--- src/rtl/conversor_bin_bcd_if.sv ---
// -----------------------------------------------------------------------------
// conversor_bin_bcd_if
// Bundles the signals between the calculator datapath and the binary-to-BCD
// converter.
//   master : calculator / display side (drives START, IN, COUT_IN;
//            reads BCD, NDIG, OVF, BUSY, DONE)
//   slave  : the converter itself
// Signals:
//   START   level request; a conversion launches on its 0->1 transition
//   IN      unsigned binary value to convert
//   COUT_IN calculator carry, captured together with IN
//   BCD     packed BCD result, digit 0 (units) in BCD[3:0]
//   NDIG    number of significant digits, 1..N_DIG
//   OVF     registered copy of COUT_IN for the displayed result
//   BUSY    high while a conversion is in progress
//   DONE    one-cycle pulse when BCD/NDIG/OVF were just updated
// -----------------------------------------------------------------------------
interface conversor_bin_bcd_if #(
  parameter int N_BITS = 40,
  parameter int N_DIG  = 13
);
  logic                 START;
  logic [N_BITS-1:0]    IN;
  logic                 COUT_IN;
  logic [4*N_DIG-1:0]   BCD;
  logic [3:0]           NDIG;
  logic                 OVF;
  logic                 BUSY;
  logic                 DONE;

  modport master (
    output START, IN, COUT_IN,
    input  BCD, NDIG, OVF, BUSY, DONE
  );

  modport slave (
    input  START, IN, COUT_IN,
    output BCD, NDIG, OVF, BUSY, DONE
  );
endinterface

--- src/rtl/conversor_bin_bcd.sv ---
// -----------------------------------------------------------------------------
// conversor_bin_bcd
// Sequential binary-to-BCD converter using shift-add-3 (double dabble), one
// input bit per clock. A conversion launches on a 0->1 edge of START while
// idle, runs N_BITS shift iterations, then publishes BCD, NDIG and OVF in a
// single FIN cycle together with a one-cycle DONE pulse.
// Ports:
//   CLK  single clock, rising edge
//   RST  synchronous, active-high reset
//   bus  conversor_bin_bcd_if.slave (START, IN, COUT_IN in;
//        BCD, NDIG, OVF, BUSY, DONE out)
// -----------------------------------------------------------------------------
module conversor_bin_bcd #(
  parameter int N_BITS = 40,
  parameter int N_DIG  = 13
) (
  input  logic                 CLK,
  input  logic                 RST,
  conversor_bin_bcd_if.slave   bus
);

  localparam int CNT_W = $clog2(N_BITS);
  localparam int ACC_W = 4 * N_DIG;

  typedef enum logic [1:0] {
    IDLE  = 2'd0,
    SHIFT = 2'd1,
    FIN   = 2'd2
  } state_t;

  state_t                 state_q;
  logic                   start_q;
  logic [N_BITS-1:0]      shreg_q;
  logic [ACC_W-1:0]       acc_q;
  logic [CNT_W-1:0]       cnt_q;
  logic                   ovf_cap_q;
  logic [ACC_W-1:0]       bcd_q;
  logic [3:0]             ndig_q;
  logic                   ovf_q;
  logic                   busy_q;
  logic                   done_q;

  logic [ACC_W-1:0]        acc_adj;
  logic [ACC_W+N_BITS-1:0] shift_d;
  logic [3:0]              ndig_d;
  logic                    launch;

  // Launch only on a fresh rising edge of START while idle.
  assign launch = bus.START & ~start_q & (state_q == IDLE);

  // Add-3 correction on every digit that would exceed 9 after doubling.
  for (genvar gi = 0; gi < N_DIG; gi++) begin : g_adj
    assign acc_adj[4*gi +: 4] = (acc_q[4*gi +: 4] >= 4'd5) ?
                                (acc_q[4*gi +: 4] + 4'd3) : acc_q[4*gi +: 4];
  end

  // Shift the corrected accumulator and the binary register as one word so
  // the MSB of the binary value enters the units digit.
  assign shift_d = {acc_adj, shreg_q} << 1;

  // Highest nonzero digit decides the significant-digit count (minimum 1).
  always_comb begin
    ndig_d = 4'd1;
    for (int i = 0; i < N_DIG; i++) begin
      if (acc_q[4*i +: 4] != 4'd0) ndig_d = 4'(i + 1);
    end
  end

  always_ff @(posedge CLK) begin
    if (RST) begin
      state_q   <= IDLE;
      start_q   <= 1'b1;   // a START still high when RST drops must not launch
      shreg_q   <= '0;
      acc_q     <= '0;
      cnt_q     <= '0;
      ovf_cap_q <= 1'b0;
      bcd_q     <= '0;
      ndig_q    <= 4'd1;
      ovf_q     <= 1'b0;
      busy_q    <= 1'b0;
      done_q    <= 1'b0;
    end else begin
      start_q <= bus.START;
      done_q  <= 1'b0;
      case (state_q)
        IDLE: begin
          if (launch) begin
            shreg_q   <= bus.IN;
            ovf_cap_q <= bus.COUT_IN;
            acc_q     <= '0;
            cnt_q     <= '0;
            busy_q    <= 1'b1;
            state_q   <= SHIFT;
          end
        end
        SHIFT: begin
          acc_q   <= shift_d[ACC_W+N_BITS-1 -: ACC_W];
          shreg_q <= shift_d[N_BITS-1:0];
          cnt_q   <= cnt_q + 1'b1;
          if (cnt_q == CNT_W'(N_BITS - 1)) state_q <= FIN;
        end
        FIN: begin
          bcd_q   <= acc_q;
          ovf_q   <= ovf_cap_q;
          ndig_q  <= ndig_d;
          done_q  <= 1'b1;
          busy_q  <= 1'b0;
          state_q <= IDLE;
        end
        default: state_q <= IDLE;
      endcase
    end
  end

  assign bus.BCD  = bcd_q;
  assign bus.NDIG = ndig_q;
  assign bus.OVF  = ovf_q;
  assign bus.BUSY = busy_q;
  assign bus.DONE = done_q;

endmodule

--- src/flat_wrapper.sv ---
// flat-port wrapper written by rule: the top's interface ports become plain ports
module conversor_bin_bcd_flat 
#(
  parameter int N_BITS = 40,
  parameter int N_DIG  = 13
)
  (CLK, RST, bus_START, bus_IN, bus_COUT_IN, bus_BCD, bus_NDIG, bus_OVF, bus_BUSY, bus_DONE);
  conversor_bin_bcd_if #(.N_BITS(N_BITS), .N_DIG(N_DIG)) bus_i ();
  input  logic CLK;
  input  logic RST;
  input wire logic [$bits(bus_i.START)-1:0] bus_START;
  input wire logic [$bits(bus_i.IN)-1:0] bus_IN;
  input wire logic [$bits(bus_i.COUT_IN)-1:0] bus_COUT_IN;
  output wire logic [$bits(bus_i.BCD)-1:0] bus_BCD;
  output wire logic [$bits(bus_i.NDIG)-1:0] bus_NDIG;
  output wire logic [$bits(bus_i.OVF)-1:0] bus_OVF;
  output wire logic [$bits(bus_i.BUSY)-1:0] bus_BUSY;
  output wire logic [$bits(bus_i.DONE)-1:0] bus_DONE;
  assign bus_i.START = bus_START;
  assign bus_i.IN = bus_IN;
  assign bus_i.COUT_IN = bus_COUT_IN;
  assign bus_BCD = bus_i.BCD;
  assign bus_NDIG = bus_i.NDIG;
  assign bus_OVF = bus_i.OVF;
  assign bus_BUSY = bus_i.BUSY;
  assign bus_DONE = bus_i.DONE;
  conversor_bin_bcd #(.N_BITS(N_BITS), .N_DIG(N_DIG)) u_core (.CLK(CLK), .RST(RST), .bus(bus_i));
endmodule
--- config.mk ---
export PLATFORM = asap7
export DESIGN_NAME = conversor_bin_bcd_flat
export DESIGN_NICKNAME = d
export VERILOG_FILES = /design/src/rtl/conversor_bin_bcd_if.sv /design/src/rtl/conversor_bin_bcd.sv /design/src/flat_wrapper.sv
export SDC_FILE = /design/constraint.sdc
export NUM_CORES = 1
export LEC_CHECK = 0
export ABC_AREA = 0
export BUFFER_PORTS_ARGS = -buffer_cell BUFx2_ASAP7_75t_R
export CORE_UTILIZATION = 40
export CORNER = TC
export CTS_CLUSTER_SIZE = 25
export DETAILED_ROUTE_END_ITERATION = 7
export PLACE_DENSITY = 0.7
export SETUP_SLACK_MARGIN = 2.0
export SLEW_MARGIN = 15
export SYNTH_ARGS = -nofsm -noshare
export SYNTH_HDL_FRONTEND = slang
export SYNTH_SLANG_ARGS = --single-unit
--- constraint.sdc ---
# times in ps, capacitances in fF
create_clock -name CLK -period 290 [get_ports CLK]
set_clock_uncertainty 20 [all_clocks]
set_input_delay 29 -clock CLK [delete_from_list [all_inputs] [get_ports CLK]]
set_output_delay 29 -clock CLK [all_outputs]
set_load 1 [all_outputs]
==> metrics <==
core outline area 275.7 um2; # Post-CTS Setup Buffers 0; period utilization 96.58%; Flop pwr share 43.5%; min-delay worst type in2reg; Mapped Avg Cell Area 0.1334 um2; PortBufs 102; DP Wirelength 1.466 mm; ANT nets after route 0; Net Sw Power 352.4 uW; final hold vios 0; # IOs 103; Max-Cap Viols 0; Power Density 11,320 mW/mm2; Crit path required time 343 ps; R2R cell count 6; outcome complete, no violations; crit end category register; Detailed Route WL 2.385 mm; H-tree depth 4; total CTS buffers 17; Worst Max-Slew Pin Slew 214.7 ps; DRT Pass-1 Iters 4; Netlist Area Pre-Place 112.8 um2; clk slew on worst S/H paths 18 ps; VDD IR-drop max 0.004513 V; GRT Resource Usage Total 8.293%; YS warnings 1; post-synthesis sequential area ratio 41.61%; Slowest-stage cell, CP DFFHQNx1; kind of critical path reg2reg; Initial DRC Count 272; remaining global-route overflow 0; fmax 3570 MHz; CTS Root Cell BUFx4; Final setup violation count 0; synth unique cells 33; Tmin final 280.1 ps; Layout Nets 1,101; later-pin clock latency in the skew report 87 ps; Post-synth top flop DFFHQNx1; ant diodes 0; GPL Wtd Cong 0.5434; TritonCTS clock tree done; CP max stage delay 60 ps; Worst setup SP type register; Layout area overhead 23.27%; crit path DAT 333 ps; Std-Cell Rows 61; global-route wire length before repair 3.820 mm; clock share of power 48.3%; share of flip-flops with an asynchronous set or reset 0%; fin. max-slew vios 0; vias per cell 7.200; Clock Path Buffers 2; worst path cell trace INVx2, NAND2x1, BUFx3, OA211x2, AOI211x1, BUFx2; WL per Instance 2.001 um; worst-path maximum fanout 20; Die Y-Extent 18.80 um; power share of the combinational group 8.2%; Area after DPL 122.9 um2; Leak 0.1423 uW; starting density of the core 40.93%; Synthesized Nets 890; Sw Share 22.39%; relative slew slack 32.91%; share of layout cells above drive strength 1 42.80%; Design Area, Final 139.1 um2; Vias 8,582; largest net degree at the start of global routing 87; die area 353.3 um2; hold depth 6; Int Power 1222 uW; RSZ-0062 raised after global routing no; Fin Setup TNS 0 ps; DRC 0; Die Wd 18.80 um; clock sinks 161; Synth Register Bits 161; Post-Synthesis Cells 846; vias in the first global route 7,888
## final cells by class
class / instances / area (um2)
repair buffers: 278 / 22.19
clock buffers: 25 / 6.269
flip-flops and latches: 161 / 46.95
inverters: 111 / 4.884
multi-input cells: 488 / 54.30
well taps: 122 / 3.558
fillers: 1307 / 136.6
clock inverters: 7 / 0.9477
## sequential cells by signal (all words and copies together), names as in the netlist
signal / cells
u_core.bus.OVF: 1
u_core.bus.DONE: 1
u_core.bus.BUSY: 1
u_core.acc_q: 52
u_core.state_q: 2
u_core.cnt_q: 6
u_core.start_q: 1
u_core.bus.BCD: 52
u_core.ovf_cap_q: 1
u_core.shreg_q: 40
u_core.bus.NDIG: 4
## final timing paths
path	start	end	slack, ps
max	u_core.state_q[0]	u_core.shreg_q[19]	10
min	bus_IN[14]	u_core.shreg_q[14]	2
min reg2reg	u_core.shreg_q[39]	u_core.acc_q[0]	30
max reg2reg	u_core.state_q[0]	u_core.shreg_q[19]	10
## repair_timing
action,4_1_cts,5_1_grt
resized for setup,0,6
hold buffers,114,6
hold endpoints to repair,72,6
setup endpoints to repair,0,29
## cell usage after synthesis, types with 3 or more instances
cell | n | share of area, %
DFFHQNx1 | 161 | 42
OA211x2 | 112 | 12
INVx1 | 110 | 4.3
NAND2x1 | 99 | 7.7
AO21x1 | 74 | 5.7
BUFx2 | 68 | 4.4
AOI211x1 | 41 | 6.4
AO32x1 | 37 | 3.8
OAI22x1 | 19 | 2.5
AND4x1 | 16 | 1.4
BUFx3 | 15 | 1.2
OR3x1 | 15 | 1.2
XNOR2x2 | 12 | 1.7
NOR2x1 | 10 | 0.78
OA21x2 | 10 | 0.90
AND3x1 | 9 | 0.70
OAI21x1 | 9 | 0.93
AOI21x1 | 6 | 0.62
AND2x2 | 4 | 0.31
OR4x1 | 3 | 0.27
## critical path, delay by kind of cell, from the launching register on
| family | cells | cell delay [ps] |
|---|---|---|
| flops | 1 | 60 |
| simple gates | 1 | 28 |
| compound gates | 2 | 65 |
| buf+inv | 3 | 91 |
## per-layer routing
| metal | GRT usage [%] | up-vias | routed length, um |
|---|---|---|---|
| M5 | 1.707 | 0 | 44 |
| M7 | 0 | - | 0 |
| M2 | 19.37 | 4631 | 953 |
| M4 | 2.804 | 59 | 229 |
| M6 | 0 | 0 | 0 |
| M3 | 16.63 | 486 | 1157 |
| M1 | - | 3406 | - |
## power by group through the flow
| stage | clock, uW | sequential [uW] | combinational [uW] |
|---|---|---|---|
| after floorplan | 0 | 707 | 79.8 |
| after global placement | 0 | 708 | 97.7 |
| after detailed placement | 0 | 708 | 98.2 |
| after CTS | 765 | 685 | 125 |
| after global routing | 786 | 684 | 135 |
| final | 760 | 685 | 129 |
## cells in the final DEF (no fill, tap or decap), types with 6 or more instances in the layout
cell type  Yosys  final
AND4x1        16     16
BUFx24         0      7
OAI22x1       19     19
OAI21x1        9      9
NAND2x1       99     99
AOI21x1        6      6
AND3x1         9      8
AO21x1        74     74
BUFx3         15     44
XNOR2x2       12     12
DFFHQNx1     161    161
AOI211x1      41     41
BUFx10         0     19
NOR2x1        10     10
OA211x2      112    112
BUFx2         68    223
INVx1        110    109
OR3x1         15     15
BUFx6f         1      9
OA21x2        10     10
AO32x1        37     37
## metrics by stage
stage | utilization, % | power [uW] | hold WS [ps] | std cells | worst slack [ps]
2_1_floorplan | - | 786.7 | 19.67 | 846 | 25.93
3_3_place_gp | 44.58 | 805.7 | 33.80 | 1040 | 27.33
3_5_place_dp | 44.58 | 805.9 | 33.71 | 1040 | 22.97
4_1_cts | 50.22 | 1575 | 0.1465 | 1186 | 4.274
5_1_grt | 50.45 | 1605 | 2.086 | 1192 | 2.996
6_report | 50.45 | 1574 | 2.251 | 1192 | 9.913
## kinds of logic (layout without fill, tap and decap cells)
kind of cell | count (synthesis) | count (layout) | synth area share, %
xor+xnor | 12 | 12 | 1.706
buf+inv | 197 | 421 | 10.34
flops | 161 | 161 | 41.61
simple gates | 166 | 166 | 13.63
compound gates | 310 | 310 | 32.72
Power figures use the tool's default switching activity.
